### config.mk
export PLATFORM = ihp-sg13g2
export DESIGN_NAME = csa_sub_pipe_flat
export DESIGN_NICKNAME = d
export VERILOG_FILES = /design/src/rtl/csa_sub_pipe_pkg.sv /design/src/rtl/csa_sub_pipe_if.sv /design/src/rtl/csa_skip_group.sv /design/src/rtl/csa_sub_pipe.sv /design/src/flat_wrapper.sv
export SDC_FILE = /design/constraint.sdc
export NUM_CORES = 1
export LEC_CHECK = 0
export ABC_CLOCK_PERIOD_IN_PS = 1600
export BUFFER_PORTS_ARGS = -buffer_cell sg13g2_buf_2
export CORE_MARGIN = 25
export CORE_UTILIZATION = 40
export DETAILED_ROUTE_END_ITERATION = 6
export PLACE_DENSITY = 0.67
export RECOVER_POWER = 100
export SLEW_MARGIN = 20
export SYNTH_ARGS = -nofsm -noshare
export SYNTH_HDL_FRONTEND = slang
export SYNTH_SLANG_ARGS = --single-unit
### constraint.sdc
create_clock -name clk -period 1.6 [get_ports clk]
set_input_delay 0.16 -clock clk [delete_from_list [all_inputs] [get_ports clk]]
set_output_delay 0.16 -clock clk [all_outputs]
set_load 0.1 [all_outputs]
### src/rtl/csa_sub_pipe_pkg.sv
// Shared geometry constants and helpers for the pipelined carry-skip subtractor.
// Latency: n/a (package only).
// Backpressure: n/a.
package csa_sub_pipe_pkg;

    // Default operand width and skip-group width.
    localparam int unsigned CSA_WIDTH = 16;
    localparam int unsigned CSA_BLOCK = 4;

    // Number of skip groups that cover one half of the operand.
    function automatic int unsigned csa_ngrp(input int unsigned width, input int unsigned block);
        return (width / 2) / block;
    endfunction

    // The pipeline splits at the half-width point.
    // Each half must therefore hold a whole number of skip groups.
    function automatic bit csa_geom_ok(input int unsigned width, input int unsigned block);
        return (block != 0) && (width != 0) && ((width % (2 * block)) == 0);
    endfunction

endpackage

### src/rtl/csa_sub_pipe_if.sv
// Operand/result handshake bundle for csa_sub_pipe (valid/ready on both sides).
// Latency: n/a (wiring only).
// Backpressure: in_ready / out_ready carry flow control in opposite directions.
interface csa_sub_pipe_if
    import csa_sub_pipe_pkg::*;
#(
    parameter int unsigned WIDTH = CSA_WIDTH
);
    logic             in_valid;
    logic             in_ready;
    logic [WIDTH-1:0] a;
    logic [WIDTH-1:0] b;
    logic             bin;
    logic             out_valid;
    logic             out_ready;
    logic [WIDTH-1:0] diff;
    logic             bout;
    logic             ovf;

    // Producer of operands and consumer of results.
    modport master (
        output in_valid, a, b, bin, out_ready,
        input  in_ready, out_valid, diff, bout, ovf
    );

    // The subtractor itself.
    modport slave (
        input  in_valid, a, b, bin, out_ready,
        output in_ready, out_valid, diff, bout, ovf
    );
endinterface

### src/rtl/csa_skip_group.sv
// One carry-skip group: BLOCK-bit ripple adder whose carry-out bypasses the ripple when all bits propagate.
// Latency: combinational.
// Backpressure: none (pure datapath).
module csa_skip_group
    import csa_sub_pipe_pkg::*;
#(
    parameter int unsigned BLOCK = CSA_BLOCK
) (
    input  logic [BLOCK-1:0] x,
    input  logic [BLOCK-1:0] y,
    input  logic             cin,
    output logic [BLOCK-1:0] s,
    output logic             cout
);

    logic [BLOCK-1:0] prop;
    logic             ripple_c;

    // Ripple the carry through the group bit by bit, producing the sum bits on the way.
    always_comb begin
        logic carry;
        carry = cin;
        s     = '0;
        prop  = x ^ y;
        for (int i = 0; i < int'(BLOCK); i++) begin
            s[i]  = prop[i] ^ carry;
            carry = (x[i] & y[i]) | (prop[i] & carry);
        end
        ripple_c = carry;
    end

    // When every bit propagates, the incoming carry passes straight through.
    // The skip mux selects the carry-in directly in that case.
    always_comb begin
        cout = (&prop) ? cin : ripple_c;
    end

endmodule

### src/rtl/csa_sub_pipe.sv
// Two-stage carry-skip subtractor: diff = a - b - bin, formed as a + ~b + ~bin, split at the half-width carry.
// Latency: 2 cycles from acceptance to out_valid; throughput 1 result per cycle.
// Backpressure: out_ready stalls stage 2, then stage 1; in_ready = !s1_valid || stage 2 advancing.
module csa_sub_pipe
    import csa_sub_pipe_pkg::*;
#(
    parameter int unsigned WIDTH = CSA_WIDTH,
    parameter int unsigned BLOCK = CSA_BLOCK
) (
    input  logic           clk,
    input  logic           rst_n,
    csa_sub_pipe_if.slave  io
);

    localparam int unsigned HALF = WIDTH / 2;
    localparam int unsigned NGRP = csa_ngrp(WIDTH, BLOCK);

    if (!csa_geom_ok(WIDTH, BLOCK)) begin : g_bad_geom
        $error("csa_sub_pipe: WIDTH must be a non-zero multiple of 2*BLOCK");
    end

    // Stage 1 holds the finished low half plus the operands the upper half still needs.
    typedef struct packed {
        logic [HALF-1:0] d_lo;
        logic            mid_c;
        logic [HALF-1:0] a_hi;
        logic [HALF-1:0] nb_hi;
    } s1_dat_t;

    // Stage 2 holds the complete result as presented to the consumer.
    typedef struct packed {
        logic [WIDTH-1:0] diff;
        logic             bout;
        logic             ovf;
    } s2_dat_t;

    logic    s1_valid_q, s1_valid_d;
    logic    s2_valid_q, s2_valid_d;
    s1_dat_t s1_dat_q,   s1_dat_d;
    s2_dat_t s2_dat_q,   s2_dat_d;

    logic            s1_adv;
    logic            s2_adv;
    logic            accept;

    logic [HALF-1:0] lo_a;
    logic [HALF-1:0] lo_nb;
    logic [HALF-1:0] lo_sum;
    logic            lo_cout;

    logic [HALF-1:0] hi_sum;
    logic            hi_cout;

    // Low half operands. The borrow-in becomes an inverted carry-in.
    assign lo_a  = io.a[HALF-1:0];
    assign lo_nb = ~io.b[HALF-1:0];

    // Low-half skip chain, evaluated on the incoming operands.
    for (genvar g = 0; g < int'(NGRP); g++) begin : g_lo
        logic ci;
        logic co;
        if (g == 0) begin : g_first
            assign ci = ~io.bin;
        end else begin : g_next
            assign ci = g_lo[g-1].co;
        end
        csa_skip_group #(.BLOCK(BLOCK)) u_grp (
            .x    (lo_a[g*BLOCK +: BLOCK]),
            .y    (lo_nb[g*BLOCK +: BLOCK]),
            .cin  (ci),
            .s    (lo_sum[g*BLOCK +: BLOCK]),
            .cout (co)
        );
    end
    assign lo_cout = g_lo[NGRP-1].co;

    // High-half skip chain, evaluated on the stage-1 registers.
    for (genvar g = 0; g < int'(NGRP); g++) begin : g_hi
        logic ci;
        logic co;
        if (g == 0) begin : g_first
            assign ci = s1_dat_q.mid_c;
        end else begin : g_next
            assign ci = g_hi[g-1].co;
        end
        csa_skip_group #(.BLOCK(BLOCK)) u_grp (
            .x    (s1_dat_q.a_hi[g*BLOCK +: BLOCK]),
            .y    (s1_dat_q.nb_hi[g*BLOCK +: BLOCK]),
            .cin  (ci),
            .s    (hi_sum[g*BLOCK +: BLOCK]),
            .cout (co)
        );
    end
    assign hi_cout = g_hi[NGRP-1].co;

    // Handshake and next-state logic.
    // Each stage advances when the stage after it is empty or draining.
    // Outputs hold their last value otherwise.
    always_comb begin
        s2_adv = !s2_valid_q || io.out_ready;
        s1_adv = !s1_valid_q || s2_adv;
        accept = io.in_valid && s1_adv;

        s1_valid_d = s1_valid_q;
        s1_dat_d   = s1_dat_q;
        s2_valid_d = s2_valid_q;
        s2_dat_d   = s2_dat_q;

        if (s1_adv) begin
            s1_valid_d = io.in_valid;
        end
        if (accept) begin
            s1_dat_d.d_lo  = lo_sum;
            s1_dat_d.mid_c = lo_cout;
            s1_dat_d.a_hi  = io.a[WIDTH-1:HALF];
            s1_dat_d.nb_hi = ~io.b[WIDTH-1:HALF];
        end

        if (s2_adv) begin
            s2_valid_d = s1_valid_q;
            if (s1_valid_q) begin
                s2_dat_d.diff = {hi_sum, s1_dat_q.d_lo};
                s2_dat_d.bout = ~hi_cout;
                // Overflow: the operand signs differ, and the result sign differs from the minuend.
                // The sign bit of ~b is the inverse of the sign bit of b.
                s2_dat_d.ovf  = (s1_dat_q.a_hi[HALF-1] == s1_dat_q.nb_hi[HALF-1]) &&
                                (hi_sum[HALF-1] != s1_dat_q.a_hi[HALF-1]);
            end
        end
    end

    // Pipeline registers. Reset discards anything in flight and clears the visible result.
    always_ff @(posedge clk or negedge rst_n) begin
        if (!rst_n) begin
            s1_valid_q <= 1'b0;
            s2_valid_q <= 1'b0;
            s1_dat_q   <= '0;
            s2_dat_q   <= '0;
        end else begin
            s1_valid_q <= s1_valid_d;
            s2_valid_q <= s2_valid_d;
            s1_dat_q   <= s1_dat_d;
            s2_dat_q   <= s2_dat_d;
        end
    end

    assign io.in_ready  = s1_adv;
    assign io.out_valid = s2_valid_q;
    assign io.diff      = s2_dat_q.diff;
    assign io.bout      = s2_dat_q.bout;
    assign io.ovf       = s2_dat_q.ovf;

endmodule

### src/flat_wrapper.sv
// flat-port wrapper written by rule: the top's interface ports become plain ports
module csa_sub_pipe_flat import csa_sub_pipe_pkg::*;
#(
    parameter int unsigned WIDTH = CSA_WIDTH,
    parameter int unsigned BLOCK = CSA_BLOCK
)
  (clk, rst_n, io_in_valid, io_a, io_b, io_bin, io_out_ready, io_in_ready, io_out_valid, io_diff, io_bout, io_ovf);
  csa_sub_pipe_if #(.WIDTH(WIDTH)) io_i ();
  input  logic clk;
  input  logic rst_n;
  input wire logic [$bits(io_i.in_valid)-1:0] io_in_valid;
  input wire logic [$bits(io_i.a)-1:0] io_a;
  input wire logic [$bits(io_i.b)-1:0] io_b;
  input wire logic [$bits(io_i.bin)-1:0] io_bin;
  input wire logic [$bits(io_i.out_ready)-1:0] io_out_ready;
  output wire logic [$bits(io_i.in_ready)-1:0] io_in_ready;
  output wire logic [$bits(io_i.out_valid)-1:0] io_out_valid;
  output wire logic [$bits(io_i.diff)-1:0] io_diff;
  output wire logic [$bits(io_i.bout)-1:0] io_bout;
  output wire logic [$bits(io_i.ovf)-1:0] io_ovf;
  assign io_i.in_valid = io_in_valid;
  assign io_i.a = io_a;
  assign io_i.b = io_b;
  assign io_i.bin = io_bin;
  assign io_i.out_ready = io_out_ready;
  assign io_in_ready = io_i.in_ready;
  assign io_out_valid = io_i.out_valid;
  assign io_diff = io_i.diff;
  assign io_bout = io_i.bout;
  assign io_ovf = io_i.ovf;
  csa_sub_pipe #(.WIDTH(WIDTH), .BLOCK(BLOCK)) u_core (.clk(clk), .rst_n(rst_n), .io(io_i));
endmodule
### ihp-sg13g2_excerpts/config.mk
# From ihp-sg13g2/config.mk (excerpt)
# The design's config.mk overrides what is set with ?=.
export DONT_USE_CELLS += \
sg13g2_lgcp_1 \
sg13g2_sighold \
sg13g2_slgcp_1 \
sg13g2_dfrbp_2
export IO_PLACER_V ?= Metal2
export IO_PLACER_H ?= Metal3
export CORE_MARGIN ?= 17.5
export PLACE_DENSITY ?= 0.65
export MIN_ROUTING_LAYER    ?= Metal2
export MAX_ROUTING_LAYER    ?= Metal5
### ihp-sg13g2_excerpts/tech.lef
# From ihp-sg13g2/lef/sg13g2_tech.lef (excerpt)
LAYER Metal1
  TYPE ROUTING ;
  DIRECTION HORIZONTAL ;
  PITCH 0.42 ;
  WIDTH 0.16 ;
END Metal1
LAYER Metal2
  TYPE ROUTING ;
  DIRECTION VERTICAL ;
  PITCH 0.48 ;
  WIDTH 0.20 ;
END Metal2
LAYER Metal3
  TYPE ROUTING ;
  DIRECTION HORIZONTAL ;
  PITCH 0.42 ;
  WIDTH 0.20 ;
END Metal3
LAYER Metal4
  TYPE ROUTING ;
  DIRECTION VERTICAL ;
  PITCH 0.48 ;
  WIDTH 0.20 ;
END Metal4
LAYER Metal5
  TYPE ROUTING ;
  DIRECTION HORIZONTAL ;
  PITCH 0.42 ;
  WIDTH 0.20 ;
END Metal5
# From ihp-sg13g2/lef/sg13g2_stdcell.lef (excerpt)
SITE CoreSite
  CLASS CORE ;
  SIZE 0.48 BY 3.78 ;
END CoreSite
### ihp-sg13g2_excerpts/setRC.tcl
# From ihp-sg13g2/setRC.tcl (excerpt)
# kohm/um and pF/um, for estimates until the routed wires are extracted.
set_layer_rc -layer Metal2 -resistance 2.53519E-03 -capacitance 1.69121E-04
set_layer_rc -layer Metal3 -resistance 1.54329E-03 -capacitance 1.82832E-04
set_layer_rc -layer Metal4 -resistance 6.31424E-04 -capacitance 1.66454E-04
set_layer_rc -layer Metal5 -resistance 6.84051E-04 -capacitance 8.57431E-05
set_wire_rc -signal -resistance 2.07259E-03 -capacitance 1.73072E-04
set_wire_rc -clock -resistance 2.48603E-03 -capacitance 1.44812E-04
### ihp-sg13g2_excerpts/cells.lib
/* Parts of the Liberty data used for synthesis and timing (excerpt, values as in the source). It
   holds, for a selection of cell families, the type with the most total area after synthesis of run
   1. It also covers part of the worst setup path after layout of run 1. Delay tables are given for
   some arcs of that path, cut to the rows and columns near its slews and loads. Of an arc's
   conditions, only those that set its delay on the path are kept. Further tables are examples, with
   their first few index points only. Other cells, attributes and tables are omitted. */
/* ihp-sg13g2/lib/sg13g2_stdcell_typ_1p20V_25C.lib */
library (sg13g2_stdcell_typ_1p20V_25C) {
  delay_model : table_lookup;
  capacitive_load_unit (1,pf);
  leakage_power_unit : "1pW";
  time_unit : "1ns";
  voltage_unit : "1V";
  nom_temperature : 25;
  nom_voltage : 1.2;
  operating_conditions (sg13g2_stdcell_typ_1p20V_25C) {
    process : 1;
    temperature : 25;
    voltage : 1.2;
  }
  lu_table_template (TIMING_DELAY_7x7ds1) {
    variable_1 : input_net_transition;
    variable_2 : total_output_net_capacitance;
  }
  power_lut_template (passive_POWER_7x1ds1) {
    variable_1 : input_transition_time;
  }
  cell (sg13g2_dfrbpq_1) {
    area : 48.9888;
    cell_leakage_power : 510.516;
    pin (Q) {
      direction : "output";
      function : "IQ";
      timing () {
        related_pin : "CLK";
        timing_sense : non_unate;
        timing_type : rising_edge;
        cell_rise (TIMING_DELAY_7x7ds1) {
          index_1 ("0.0186, 0.0966");
          index_2 ("0.001, 0.0234, 0.039");
          values ( \
            "0.156312, 0.221556, 0.264872", \
            "0.193883, 0.259702, 0.303134" \
          );
        }
      }
    }
    pin (CLK) {
      direction : "input";
      capacitance : 0.00276968;
      internal_power () {
        rise_power (passive_POWER_7x1ds1) {
          index_1 ("0.0186, 0.0966, 0.174");
          values ( \
            "0.0110468, 0.0106605, 0.0106869" \
          );
        }
      }
    }
    pin (D) {
      direction : "input";
      capacitance : 0.00141962;
    }
    pin (RESET_B) {
      direction : "input";
      capacitance : 0.00508666;
    }
    ff (IQ,IQN) {
      clear : "RESET_B'";
      clocked_on : "CLK";
      next_state : "D";
    }
  }
  cell (sg13g2_mux2_1) {
    area : 18.144;
    cell_leakage_power : 246.339;
    pin (X) {
      direction : "output";
      function : "(!S*A0)+(S*A1)";
      timing () {
        related_pin : "S";
        timing_sense : negative_unate;
        timing_type : combinational;
        when : "(A0 * !A1)";
        cell_rise (TIMING_DELAY_7x7ds1) {
          index_1 ("0.174, 0.3294");
          index_2 ("0.001, 0.0234");
          values ( \
            "0.169573, 0.238893", \
            "0.198968, 0.268352" \
          );
        }
      }
    }
    pin (A0) {
      direction : "input";
      capacitance : 0.00278055;
    }
    pin (A1) {
      direction : "input";
      capacitance : 0.00288461;
    }
    pin (S) {
      direction : "input";
      capacitance : 0.00505031;
    }
  }
  cell (sg13g2_nand2_1) {
    area : 7.2576;
    cell_leakage_power : 81.2456;
    pin (Y) {
      direction : "output";
      function : "!(A*B)";
    }
    pin (A) {
      direction : "input";
      capacitance : 0.00288593;
    }
    pin (B) {
      direction : "input";
      capacitance : 0.00297812;
    }
  }
  cell (sg13g2_nand4_1) {
    area : 10.8864;
    pin (Y) {
      direction : "output";
      function : "!(A*B*C*D)";
      timing () {
        related_pin : "B";
        timing_sense : negative_unate;
        timing_type : combinational;
        cell_rise (TIMING_DELAY_7x7ds1) {
          index_1 ("0.0186, 0.0966, 0.174");
          index_2 ("0.001, 0.0234");
          values ( \
            "0.0312434, 0.0946567", \
            "0.059887, 0.138172", \
            "0.0758231, 0.173476" \
          );
        }
      }
    }
    pin (A) {
      direction : "input";
      capacitance : 0.00287103;
    }
    pin (B) {
      direction : "input";
      capacitance : 0.00301034;
    }
    pin (C) {
      direction : "input";
      capacitance : 0.00302907;
    }
    pin (D) {
      direction : "input";
      capacitance : 0.00299934;
    }
  }
  cell (sg13g2_nor2_1) {
    area : 7.2576;
    pin (Y) {
      direction : "output";
      function : "!(A+B)";
      timing () {
        related_pin : "A";
        timing_sense : negative_unate;
        timing_type : combinational;
        cell_fall (TIMING_DELAY_7x7ds1) {
          index_1 ("0.0186, 0.0966, 0.174");
          index_2 ("0.001, 0.0234, 0.039");
          values ( \
            "0.025147, 0.0766595, 0.111257", \
            "0.0514367, 0.123247, 0.160424", \
            "0.0665129, 0.158645, 0.202051" \
          );
        }
      }
    }
    pin (A) {
      direction : "input";
      capacitance : 0.00304068;
    }
    pin (B) {
      direction : "input";
      capacitance : 0.00291906;
    }
  }
  cell (sg13g2_o21ai_1) {
    area : 9.072;
    cell_leakage_power : 126.64;
    pin (Y) {
      direction : "output";
      function : "!((A1+A2)*B1)";
    }
    pin (A1) {
      direction : "input";
      capacitance : 0.00337155;
    }
    pin (A2) {
      direction : "input";
      capacitance : 0.0033406;
    }
    pin (B1) {
      direction : "input";
      capacitance : 0.00320963;
    }
  }
}
## Cells and area after synthesis of run 1, for the excerpt's cell types

Instances and area:

| cell type | number | area (um^2) |
|---|---|---|
| dfrbpq_1 | 45 | 2204.5 |
| mux2_1 | 17 | 308.4 |
| o21ai_1 | 31 | 281.2 |
| nand2_1 | 37 | 268.5 |
| nor2_1 | 15 | 108.9 |
| nand4_1 | 4 | 43.5 |
| other types (26) | 124 | 1337.1 |
| total | 273 | 4552.2 |

## Worst setup path after layout of run 1, arc by arc

Loads are pin plus wire capacitance. Wire resistance can move a delay away from a plain table lookup.

- Kind: register to register
- Clock arrival at the launching flip-flop: 0.2297 ns

Arcs:

| cell type | pins | edges | input wire delay (ns) | slew at the input (ns) | load (pF) | arc delay (ns) |
|---|---|---|---|---|---|---|
| dfrbpq_1 | CLK to Q | rise to rise | 0.0000 | 0.0441 | 0.0295 | 0.2506 |
| nor2_1 | A to Y | rise to fall | 0.0008 | 0.1254 | 0.0078 | 0.0812 |
| or4_1 | A to X | fall to fall | 0.0000 | 0.0528 | 0.0178 | 0.2628 |
| nand4_1 | B to Y | fall to rise | 0.0003 | 0.0915 | 0.0074 | 0.0801 |
| nand3_1 | B to Y | rise to fall | 0.0000 | 0.0625 | 0.0207 | 0.1908 |
| mux2_1 | S to X | fall to rise | 0.0003 | 0.1954 | 0.0061 | 0.1894 |
| nand2_2 | A to Y | rise to fall | 0.0000 | 0.0430 | 0.0022 | 0.0370 |

- Arrival time: 1.3230 ns
- Required time: 1.7204 ns
- Path slack: 0.3974 ns

==> results list, run 1 <==
- After synthesis the cells add up to 4550 um2.
- Syn avg cell area: 16.7 um2
* Die Outline Area: 24500 um2
* Hold Path Stages: 2
- FP Rows: 27
* Clock tree root driver cell: sg13g2_buf_4
- Via count of the routed design: slightly above 2000
- Residual antenna-violating net count after detailed routing: 0
* Setup crit end kind: flip-flop
- Max-cap violations in this run came to 0.
* Switching Share: 34.2%
- Counting every net in the synthesized netlist gives 310.
- In the synthesized netlist the dominant register cell turns out to be sg13g2_dfrbpq_1.
* CTS tree: done
- Power spread over the standard cell area amounts to 693 nW/um2.
* First-pass iteration count of the detailed router: 5
- For this configuration, the core starts out at a cell density of 42.0%.
* Slack of the critical path: 397 ps
- Actual slew at the worst max-slew pin: about 450 ps
- Clock-pin slew was measured on the worst setup and hold paths at ~40 ps.
* Number of CTS-inserted buffers: 9
- Endpoint with the worst hold slack: u_core.s1_dat_q[6]
* Number of fill cells in the layout: 650
* Worst hold path type: primary input to flip-flop
* Total I/O pin count: 57
* Min Tclk post-route: 1200 ps
- Count of distinct cell types in the synthesized netlist: 32
- Final setup fails: 0
- Layout Skew: a little over 3 ps
- Input and output buffers added on the ports amount to 56.
- Arrival time of the worst setup path: between 1000 and 1500 ps
* GRT overflow: 0
- The analysis attributes to cell leakage a power of between 300 and 400 nW.
* Placeable Area: 10800 um2
* Length of routed Metal3 wiring: 3480 um
- Fraction of the cycle the final worst path needs: 75.2%
- Horizontal extent of the die: 157 um
- The worst register-to-register path has a setup slack of 400 ps.
- Drt via density: 5.89
* Detailed Route Iter0 Violations: around 130
- The congestion estimate from routability-driven global placement came to 0.498.
- Combinational fraction of design power: between 30% and 40%
* Status: finished, final reports clean
* Initial antenna violation count: 0
* Routed length on Metal4: 166 um
- Overall power consumption after layout is estimated at 3.62 mW.
* Largest buffer count on any clock path: 2
* Total net switching power: 1.24 mW
- Insertion delay to the later sink of the worst-skew pair: 230 ps
- The largest single stage delay on the critical path is 260 ps.
- Net count of the finished layout: about 390
- The startpoint identified for the worst register-to-register timing path is u_core.s1_dat_q[9].
* Global-route wire length before repair: 12900 um
- Critical path, cell by cell: nor2_1 -> or4_1 -> nand4_1 -> nand3_1 -> mux2_1 -> nand2_2
- The synthesized design contains 45 register bits.
- Critical R2R Capture: u_core.io.diff[15]
- The worst pin sits at a relative slew slack of 82.1%.
- Routed length on Metal2: 4550 um
* Post-Route WL: 8190 um
- Path depth of the worst reg2reg path: 6
- CP max stage cell: sg13g2_or4_1
- Syn-to-layout area delta: 14.7%
- Across all hold checks on the routed design, the worst slack comes to 62.5 ps.
- Maximum level of the CTS H-tree: 3
- Largest net degree at the start of global routing: 9
- Once layout is complete, the cells apart from fillers number 352.
* Final slew viol count: 0
* Fraction of final layout cells sized beyond drive strength 1: between 10 and 15%
- Final HPWL DP: between 6000 and 7000 um
- Number of global-route vias before repair: 2180
- DRC viols: 0
* Sequential cell area fraction in the yosys report: 48.4%
- After detailed placement, the design holds a cell count of 340.
- In this run the most critical hold path is launched from io_b[14].
* Post-CTS repair timing setup buffer count: 0
* Routed wirelength normalized by instance count: 23.3 um
- Hold_buf cts: 0
- CP startpoint: u_core.s1_dat_q[9]
* Cells resized by post-CTS repair: 0
- Part of the power in registers: 54.6%
- In this run, the clock network consumes approximately an eighth of the power.
* Die H: 157 um
- Post-synthesis cell count: 273
- Based on the critical path, the design can be clocked at up to ~830 MHz.
- Max-fanout violation count: 0
- In the global route stage, overall resource usage came out at 4.75%.
- Post-place setup slack: 420 ps
- The design received a total of 0 well taps at floorplan.
* Antenna diode instance count: 0
- Internal Pwr Total: 2.38 mW
* Worst-case vdd ir drop: around 0.0056 V
* Data required time at the worst endpoint: roughly 1700 ps
* Largest fanout of any net on the critical path: 6
* Crit Path Class: flip-flop to flip-flop
- # clock sinks: 45
* Kind of start point of the critical path: flip-flop
* RSZ-0062 raised after global routing: no
- Synth Warn #: 1
- Final Hold Fails: 0
==> per-layer routing <==
metal / vias up / share of wire, % / GRT usage [%]
Metal5: - / 0 / 0
Metal4: 0 / 2.0 / 0.113
Metal3: 36 / 42 / 7.35
Metal2: 899 / 55 / 12.1
Metal1: 1137 / - / -
==> cell usage after synthesis (6+ instances only) <==
cell type | count | area share (%)
sg13g2_dfrbpq_1 | 45 | 48
sg13g2_mux2_1 | 17 | 6.8
sg13g2_a21oi_1 | 9 | 1.8
sg13g2_nand2b_1 | 16 | 3.2
sg13g2_nor2_1 | 15 | 2.4
sg13g2_xor2_1 | 8 | 2.6
sg13g2_nand3_1 | 9 | 1.8
sg13g2_o21ai_1 | 31 | 6.2
sg13g2_xnor2_1 | 15 | 4.8
sg13g2_nor3_1 | 10 | 2.0
sg13g2_nor2b_1 | 7 | 1.4
sg13g2_or2_1 | 6 | 1.2
sg13g2_nand2_1 | 37 | 5.9
==> through the flow <==
step                cell area, um2  setup TNS (ps)  utilization [%]
floorplan                     4580           -2510                -
detailed placement            5130               0             47.4
CTS                           5270               0             48.7
global placement              5130               0             47.4
finish                        5220               0             48.2
global route                  5220               0             48.2
==> critical path, delay by kind of cell, from the launching register on <==
family	cells	cell delay, ps
and+or+nand+nor	5	650
DFF	1	250
muxes	1	190
==> logic make-up after synthesis <==
family,Yosys count,share of synthesized area [%]
mux,18,7.21
flops,45,48.4
xor+xnor,23,7.33
simple gates,121,23.0
buf+inv,13,2.31
compound gates,53,11.7
==> how the worst max path moves through the flow <==
stage                         endpoint  slack, ps  cells past startpoint
floorplan           u_core.s1_dat_q[9]       -130                      4
global placement    u_core.io.diff[15]        460                      6
detailed placement  u_core.io.diff[15]        420                      6
CTS                 u_core.io.diff[15]        410                      6
global route        u_core.io.diff[15]        300                      6
finish              u_core.io.diff[15]        400                      6
==> registers in the layout (all words and copies together) (netlist names) <==
register and count:
u_core.g_hi.ci 1, u_core.io.bout 1, u_core.io.diff 16, u_core.io.out_valid 1
u_core.io.ovf 1, u_core.s1_dat_q 24, u_core.s1_valid_q 1
==> power by group through the flow <==
stage	registers, mW	clock network, mW	logic (mW)
2_1_floorplan	2.55	0	0.411
3_3_place_gp	1.99	0	1.24
3_5_place_dp	2.00	0	1.24
4_1_cts	1.98	0.472	1.25
5_1_grt	2.01	0.515	1.28
6_report	1.98	0.454	1.19
==> layout make-up <==
| cell class | instances | area [um2] | area share, % |
|---|---|---|---|
| timing repair buffer | 75 | 608 | 11.6 |
| sequential | 45 | 2200 | 42.2 |
| multi-input combinational | 215 | 2240 | 42.8 |
| inverter | 5 | 27.2 | 0.521 |
| clock inverter | 3 | 16.3 | 0.313 |
| clock buffer | 9 | 131 | 2.50 |
==> cells in the final DEF (no fill, tap or decap) <==
cell | Yosys | layout
sg13g2_a21oi_1 | 9 | 9
sg13g2_a21o_1 | 3 | 3
sg13g2_nand3b_1 | 2 | 2
sg13g2_or3_1 | 1 | 1
sg13g2_buf_1 | 5 | 40
sg13g2_nand4_1 | 4 | 4
sg13g2_a221oi_1 | 5 | 5
sg13g2_nand2_2 | 2 | 1
sg13g2_nor2_2 | 2 | 1
sg13g2_nand2b_1 | 16 | 16
sg13g2_nor4_1 | 2 | 2
sg13g2_dfrbpq_1 | 45 | 45
sg13g2_o21ai_1 | 31 | 31
sg13g2_buf_2 | 2 | 35
sg13g2_nor2b_1 | 7 | 7
sg13g2_nand2b_2 | 1 | 1
sg13g2_a21oi_2 | 1 | 1
sg13g2_xnor2_1 | 15 | 15
sg13g2_a22oi_1 | 4 | 4
sg13g2_nor2_1 | 15 | 16
sg13g2_and2_1 | 5 | 5
sg13g2_nand2_1 | 37 | 38
sg13g2_xor2_1 | 8 | 8
sg13g2_buf_4 | 0 | 9
sg13g2_mux2_1 | 17 | 17
sg13g2_or2_1 | 6 | 6
sg13g2_nand3_1 | 9 | 9
sg13g2_and4_1 | 1 | 1
sg13g2_mux2_2 | 1 | 1
sg13g2_nor3_1 | 10 | 10
sg13g2_inv_1 | 5 | 8
sg13g2_or4_1 | 1 | 1
(Power assumes the default switching activity.)
==> inputs of run 2 (changes only) <==
--- a/config.mk
+++ b/config.mk
@@ -5,7 +5,7 @@
 export SDC_FILE = /design/constraint.sdc
 export NUM_CORES = 1
 export LEC_CHECK = 0
-export ABC_CLOCK_PERIOD_IN_PS = 1600
+export ABC_CLOCK_PERIOD_IN_PS = 1210
 export BUFFER_PORTS_ARGS = -buffer_cell sg13g2_buf_2
 export CORE_MARGIN = 25
 export CORE_UTILIZATION = 40
==> constraint.sdc (replaced) <==
create_clock -name clk -period 1.21 [get_ports clk]
set_input_delay 0.121 -clock clk [delete_from_list [all_inputs] [get_ports clk]]
set_output_delay 0.121 -clock clk [all_outputs]
set_load 0.1 [all_outputs]
==> run 2 against run 1 <==
Compared with the run above:
- sequential cell count stayed put
- global-route usage about the same
- register-to-register slack got worse by 300 ps
- maximum frequency up 8.4%
- setup slack lost 300 ps
- sequential power is 31% higher
- combinational power grew 37%
- power grew 33%
- worst hold slack got worse by 37 ps
- via count up 2.0%
- die area did not move
- critical path type unchanged
==> results list, run 2 (synthesis results as in run 1) <==
* Post-Route WL: 8360 um
- The internal power of the cells totals 3.18 mW.
* Kind of start point of the critical path: flip-flop
* First-pass iteration count of the detailed router: 4
- The finished cells cover 5380 um2.
* Total I/O pin count: 57
- The detail route stage leaves a number of antenna-violating nets equal to 0.
* Clock Pin Slew Worst Setup and Hold Paths: 50 ps
- Across all setup checks in the final design, the least slack found is 100 ps.
- TritonCTS built the clock tree.
- Leaving out fill and tap cells, the most frequent cells in the layout are sg13g2_dfrbpq_1, sg13g2_buf_1, sg13g2_buf_2, sg13g2_nand2_1, sg13g2_o21ai_1.
- Timing would allow up to 901 MHz.
- The floorplan has 27 rows.
- Of all nets on the critical path, the largest fanout is 5.
- The clock reaches the later pin of the worst-skew pair after about 230 ps.
- Counting the buffers created by CTS gives 9.
* Critical R2R Launch: u_core.s1_dat_q[0]
- Instance count after placement with tap cells included: 351
- Layout Skew: 3.64 ps
- Part of the power in registers: roughly 54%
- Data required time at the worst endpoint: 1330 ps
* Critical path, cell by cell: nor2_1 -> or4_1 -> nand4_1 -> nand3_1 -> buf_4 -> mux2_1 -> nand2_2
* Switching Share: 34.1%
* Final Hold Fails: 0
* Final slew viol count: 0
- Across all register-to-register paths, the minimum setup slack is 100 ps.
- Worst-case vdd ir drop: roughly 0.0062 V
* Hold_buf cts: 0
- In the routed design, unresolved DRC markers number 0.
- Global routing used between 4 and 5% of the available tracks.
* Combinational fraction of design power: 33.7%
* Worst hold path type: primary input to flip-flop
- In this run the static leakage power is 371 nW.
* Tapcell Cnt: 0
* Horizontal extent of the die: 157 um
* Fraction of the cycle the final worst path needs: 91.7%
* Max-cap viol count: 0
- Antenna diode instance count: 0
* Worst relative slew slack: 82.3%
- The clock network burns 12.5% of the power.
* Final HPWL DP: 6830 um
- GRT overflow: 0
* Register name with the most flops: u_core.s1_dat_q
* Largest buffer count on any clock path: 2
- Setup violations remaining at the end of the flow were counted as 0.
* Hold Path Stages: 2
- The worst register-to-register path ends at u_core.io.diff[15].
- The worst register-to-register path has a depth of 7.
- For this configuration, the core starts out at a cell density of 42.0%.
- Crit Path Class: flip-flop to flip-flop
* Max FFs per register: 24
- The floorplan step defined a core boundary enclosing roughly 11000 um2.
- Total net switching power: around 1.6 mW
- The clock drives 45 sinks.
- Initial antenna violation count: 0
- After detailed routing, the average wire length per cell comes to approximately 23 um.
- Filler-free cell count of the finished design: between 300 and 400
- Placement Cell Area: 5250 um2
- The library cell used most frequently in the layout, excluding fill and tap cells, is sg13g2_dfrbpq_1.
- Max-fanout violation count: 0
* Worst stage delay on the critical path: 220 ps
- Largest net degree at the start of global routing: 9
* Via count of the routed design: ~2100
- For this block, the initial DRC count from the detailed router was 83.
* Setup TNS: 0 ps
* Fraction of final layout cells sized beyond drive strength 1: 16.5%
- Worst Hold Launch: io_b[13]
- The via count of the first global-routing pass is 2170.
- The H-tree generated during clock tree synthesis spans 3 levels.
- During placement, the flow inserted port buffers numbering 56.
- Die Outline Area: 24500 um2
* Final Hold Slack: 25.4 ps
* Actual slew at the worst max-slew pin: 443 ps
* Die H: 157 um
- The slowest stage of the critical path is the sg13g2_dfrbpq_1 cell.
- Data arrives at the worst endpoint at 1230 ps.
* Total power divided by cell area: 899 nW/um2
- STA classifies the critical path endpoint as a flip-flop.
- The clock period could shrink to 1110 ps.
- The path with the worst hold slack has its endpoint at u_core.s1_dat_q[5].
* Number of fill cells in the layout: 620
- The first global-routing pass estimated about 13000 um of wire.
- At the placement stage, the worst setup path has a slack of 75.0 ps.
* Clock tree root driver cell: sg13g2_buf_4
- The run finished with clean final reports.
- Routability-driven placement congestion ratio: roughly 0.5
- In the routed layout, each cell is associated on average with a via count of 5.80.
- The net count of the finished layout is 400.
- From synthesis to final layout, the design area changed by 18.1%.
## run 2: changes by cell type in the layout (fill, tap and decap cells not counted), sizes merged
cell | before | now
buf | 84 | 96
## run 2: layout make-up
| cell class | count | area [um2] | area share, % |
|---|---|---|---|
| Timing Repair Buffer | 87 | 744 | 13.8 |
| Multi-Input combinational cell | 215 | 2250 | 41.9 |
| Inverter | 5 | 27.2 | 0.506 |
| Sequential cell | 45 | 2200 | 41.0 |
| Clock inverter | 3 | 16.3 | 0.304 |
| Clock buffer | 9 | 131 | 2.43 |
## run 2: worst max path at each step
| stage | end | slack, ps | depth (start not counted) | start |
|---|---|---|---|---|
| 2_1_floorplan | u_core.s1_dat_q[9] | -520 | 4 | u_core.io.out_valid |
| 3_3_place_gp | u_core.io.diff[15] | 90 | 6 | u_core.s1_dat_q[0] |
| 3_5_place_dp | u_core.io.diff[15] | 80 | 6 | u_core.s1_dat_q[8] |
| 4_1_cts | u_core.io.diff[15] | 70 | 6 | u_core.s1_dat_q[8] |
| 5_1_grt | u_core.io.diff[15] | -6 | 7 | u_core.s1_dat_q[8] |
| 6_report | u_core.io.diff[15] | 100 | 7 | u_core.s1_dat_q[0] |
## run 2: metrics by stage
step	power, mW	util [%]
floorplan	3.91	-
global placement	4.30	48.5
detailed placement	4.32	48.5
CTS	4.93	49.8
global route	5.07	49.7
finish	4.83	49.7
## run 2: power groups by stage
stage | clock network (mW) | logic (mW) | registers [mW]
floorplan | 0 | 0.544 | 3.37
global placement | 0 | 1.68 | 2.62
detailed placement | 0 | 1.69 | 2.63
CTS | 0.627 | 1.69 | 2.61
global route | 0.684 | 1.75 | 2.63
finish | 0.602 | 1.63 | 2.60
## run 2: worst max-delay path: cells and delay by family, from the launching register on
kind                   cells  cell delay, ps
buffers and inverters      1             110
DFF                        1             220
and+or+nand+nor            5             510
muxes                      1             160
## run 2: routing by layer
| metal | up-vias | GRT usage, % | wire, um |
|---|---|---|---|
| Metal5 | - | 0 | 6 |
| Metal4 | 2 | 0 | 120 |
| Metal3 | 36 | 7.19 | 3420 |
| Metal2 | 907 | 12.6 | 4820 |
| Metal1 | 1168 | - | - |
## run 2: what timing repair did
item | CTS | global route
endpoints found under the hold margin | 0 | 0
endpoints found under the setup margin | 0 | 2
resized for setup | 0 | 1
setup buffers | 0 | 1
==> inputs of run 3 (changes only) <==
--- a/config.mk
+++ b/config.mk
@@ -5,8 +5,10 @@
 export SDC_FILE = /design/constraint.sdc
 export NUM_CORES = 1
 export LEC_CHECK = 0
-export ABC_CLOCK_PERIOD_IN_PS = 1210
+export ABC_CLOCK_PERIOD_IN_PS = 1300
 export BUFFER_PORTS_ARGS = -buffer_cell sg13g2_buf_2
+export CAP_MARGIN = 25
+export CORE_ASPECT_RATIO = 1.5
 export CORE_MARGIN = 25
 export CORE_UTILIZATION = 40
 export DETAILED_ROUTE_END_ITERATION = 6
==> constraint.sdc (replaced) <==
create_clock -name clk -period 1.3 [get_ports clk]
set_input_delay 0.13 -clock clk [delete_from_list [all_inputs] [get_ports clk]]
set_output_delay 0.13 -clock clk [all_outputs]
set_load 0.1 [all_outputs]
==> run 3 against run 2 <==
Compared with the run above:
- non-clock buffer count shrank 6
- wire length rose by 2.4%
- cell area shrank 2.0%
- maximum frequency fell by 6.6%
- utilization shrank 2.2 points
- die area up 0.90%
- global-route usage barely moved
- sequential cell count unchanged
- worst hold slack better by 21 ps
- sequential share of layout area rose by 0.85 points
- register-to-register slack about the same
==> results list, run 3 (synthesis results as in run 1) <==
- Largest net degree at the start of global routing: 9
- The finished cells cover 5270 um2.
- For this run, the total global-route usage over all layers was measured as 4.76%.
- The die is around 180 um tall.
- Syn-to-layout area delta: 15.7%
- Fraction of the cycle the final worst path needs: 91.3%
- In the layout the commonest cells are sg13g2_buf_1, sg13g2_dfrbpq_1, sg13g2_nand2_1, sg13g2_buf_2, sg13g2_o21ai_1.
- Routed wirelength normalized by instance count: 23.9 um
- Maximum level of the CTS H-tree: 3
- Global-route wire length before repair: 13100 um
- Power spread over the standard cell area amounts to about 850 nW/um2.
- Die Outline Area: 24800 um2
- Data on the critical path is required at its endpoint by 1410 ps.
* Worst-case vdd ir drop: 0.00850 V
- Crit Path Class: flip-flop to flip-flop
- The total area inside the core boundary comes to approximately 11000 um2.
- Detailed Route Iter0 Violations: 105
- Slack of the critical path: between 100 and 150 ps
- The path class of the tightest hold or removal check is primary input to flip-flop.
- On the final layout, the worst clock skew is 5.78 ps.
- Arrival time of the worst setup path: between 1000 and 1500 ps
* Fraction of final layout cells sized beyond drive strength 1: 14.0%
* Final HPWL DP: 7050 um
* Max-fanout violation count: 0
- Based on the critical path, the design can be clocked at up to 842 MHz.
* Initial antenna violation count: 0
- In this run the horizontal extent of the chip is approximately 140 um.
* Via count of the routed design: about 2100
- Worst Hold Launch: io_b[11]
* Number of CTS-inserted buffers: 9
- Setup crit end kind: flip-flop
- Worst relative slew slack: ~80%
- Counting I/O delays and the setup requirement, the final critical path takes 1190 ps.
* CP startpoint: u_core.s1_dat_q[3]
* Placement Cell Area: 5200 um2
- The via count of the first global-routing pass came to 2036.
* Post-Route WL: 8560 um
- Total I/O pin count: 57
- The run finished with clean final reports.
* # clock sinks: 45
* Net count of the finished layout: 394
- Post-CTS repair timing setup buffer count: 0
- Setup violations remaining at the end of the flow were counted as 0.
* Starting density of the core: 41.0%
- Hold_buf cts: 0
* Cells resized by post-CTS repair: 0
- Static Leakage: 383 nW
- At the later pin of the worst-skew pair, clock insertion delay measures 230 ps.
- Register name with the most flops: u_core.s1_dat_q
- The first detailed-routing pass ran for 6 iterations.
- The detail route stage leaves a number of antenna-violating nets equal to 0.
- Dividing the detail-routed via count by the number of cells gives 5.85.
- Actual slew at the worst max-slew pin: 452 ps
- The register with the most flip-flops in the layout has 24 of them.
- GRT overflow: 0
- Final Hold Fails: 0
- Setup repair after global routing left no endpoint under its margin.
* Largest fanout of any net on the critical path: 7
* Largest buffer count on any clock path: 2
* Final slew viol count: 0
- Routability-driven placement finished with a final weighted congestion of approximately 0.48.
- Kind of start point of the critical path: flip-flop
- TritonCTS built the clock tree.
- DRC viols: 0
* Max-cap viol count: 0
- Post-place setup slack: 127 ps
- Input/output buffers: 56
* Clock Pin Slew Worst Setup and Hold Paths: 50 ps
- The floorplan has 34 rows.
* Clock tree root driver cell: sg13g2_buf_4
* Critical R2R Launch: u_core.s1_dat_q[3]
- Across the placement rows, the number of tap cells is 0.
* Antenna diode instance count: 0
[run 3: path summary, 6_finish.rpt]
kind                       slack (ps)  depth (start not counted)                   to
max in group asynchronous         550                          3  u_core.s1_dat_q[22]
max reg2reg                       110                          6   u_core.io.diff[15]
max                               110                          6   u_core.io.diff[15]
min                                50                          2   u_core.s1_dat_q[3]
min in group asynchronous         240                          1   u_core.io.diff[12]
min reg2reg                       280                          2   u_core.io.diff[11]
[run 3: per-stage QoR]
stage          instances  hold WS, ps  setup TNS [ps]  power, mW  utilization, %
2_1_floorplan        273          212          -10070       3.64               -
3_3_place_gp         346          271               0       3.99            46.8
3_5_place_dp         346          275               0       4.01            46.8
4_1_cts              358         31.0               0       4.58            48.2
5_1_grt              358         21.9               0       4.69            47.4
6_report             358         46.4               0       4.47            47.4
[run 3: critical path, stage by stage, from the launching register on]
cell,delay (ps)
sg13g2_dfrbpq_1,260
sg13g2_nor3_1,80
sg13g2_or3_1,170
sg13g2_o21ai_1,120
sg13g2_nand3_1,220
sg13g2_mux2_1,190
sg13g2_nand2_2,40
[run 3: power by group]
part	total, mW	internal, mW	switching [mW]
combinational	1.48	0.390	1.09
clock	0.564	0.261	0.302
sequential	2.42	2.29	0.139
[run 3: final cells by class]
| cell class | instances | area [um2] |
|---|---|---|
| clock buffer | 9 | 131 |
| fill | 703 | 5840 |
| inverter | 5 | 27.2 |
| clock inverter | 3 | 16.3 |
| sequential | 45 | 2200 |
| multi-input combinational | 215 | 2240 |
| timing repair buffer | 81 | 653 |
[run 3: per-layer routing]
metal / track usage (%) / up-vias / routed length, um
Metal1: - / 1151 / -
Metal2: 13.6 / 920 / 5150
Metal3: 6.34 / 24 / 3310
Metal4: 0 / 0 / 108
Metal5: 0 / - / 0
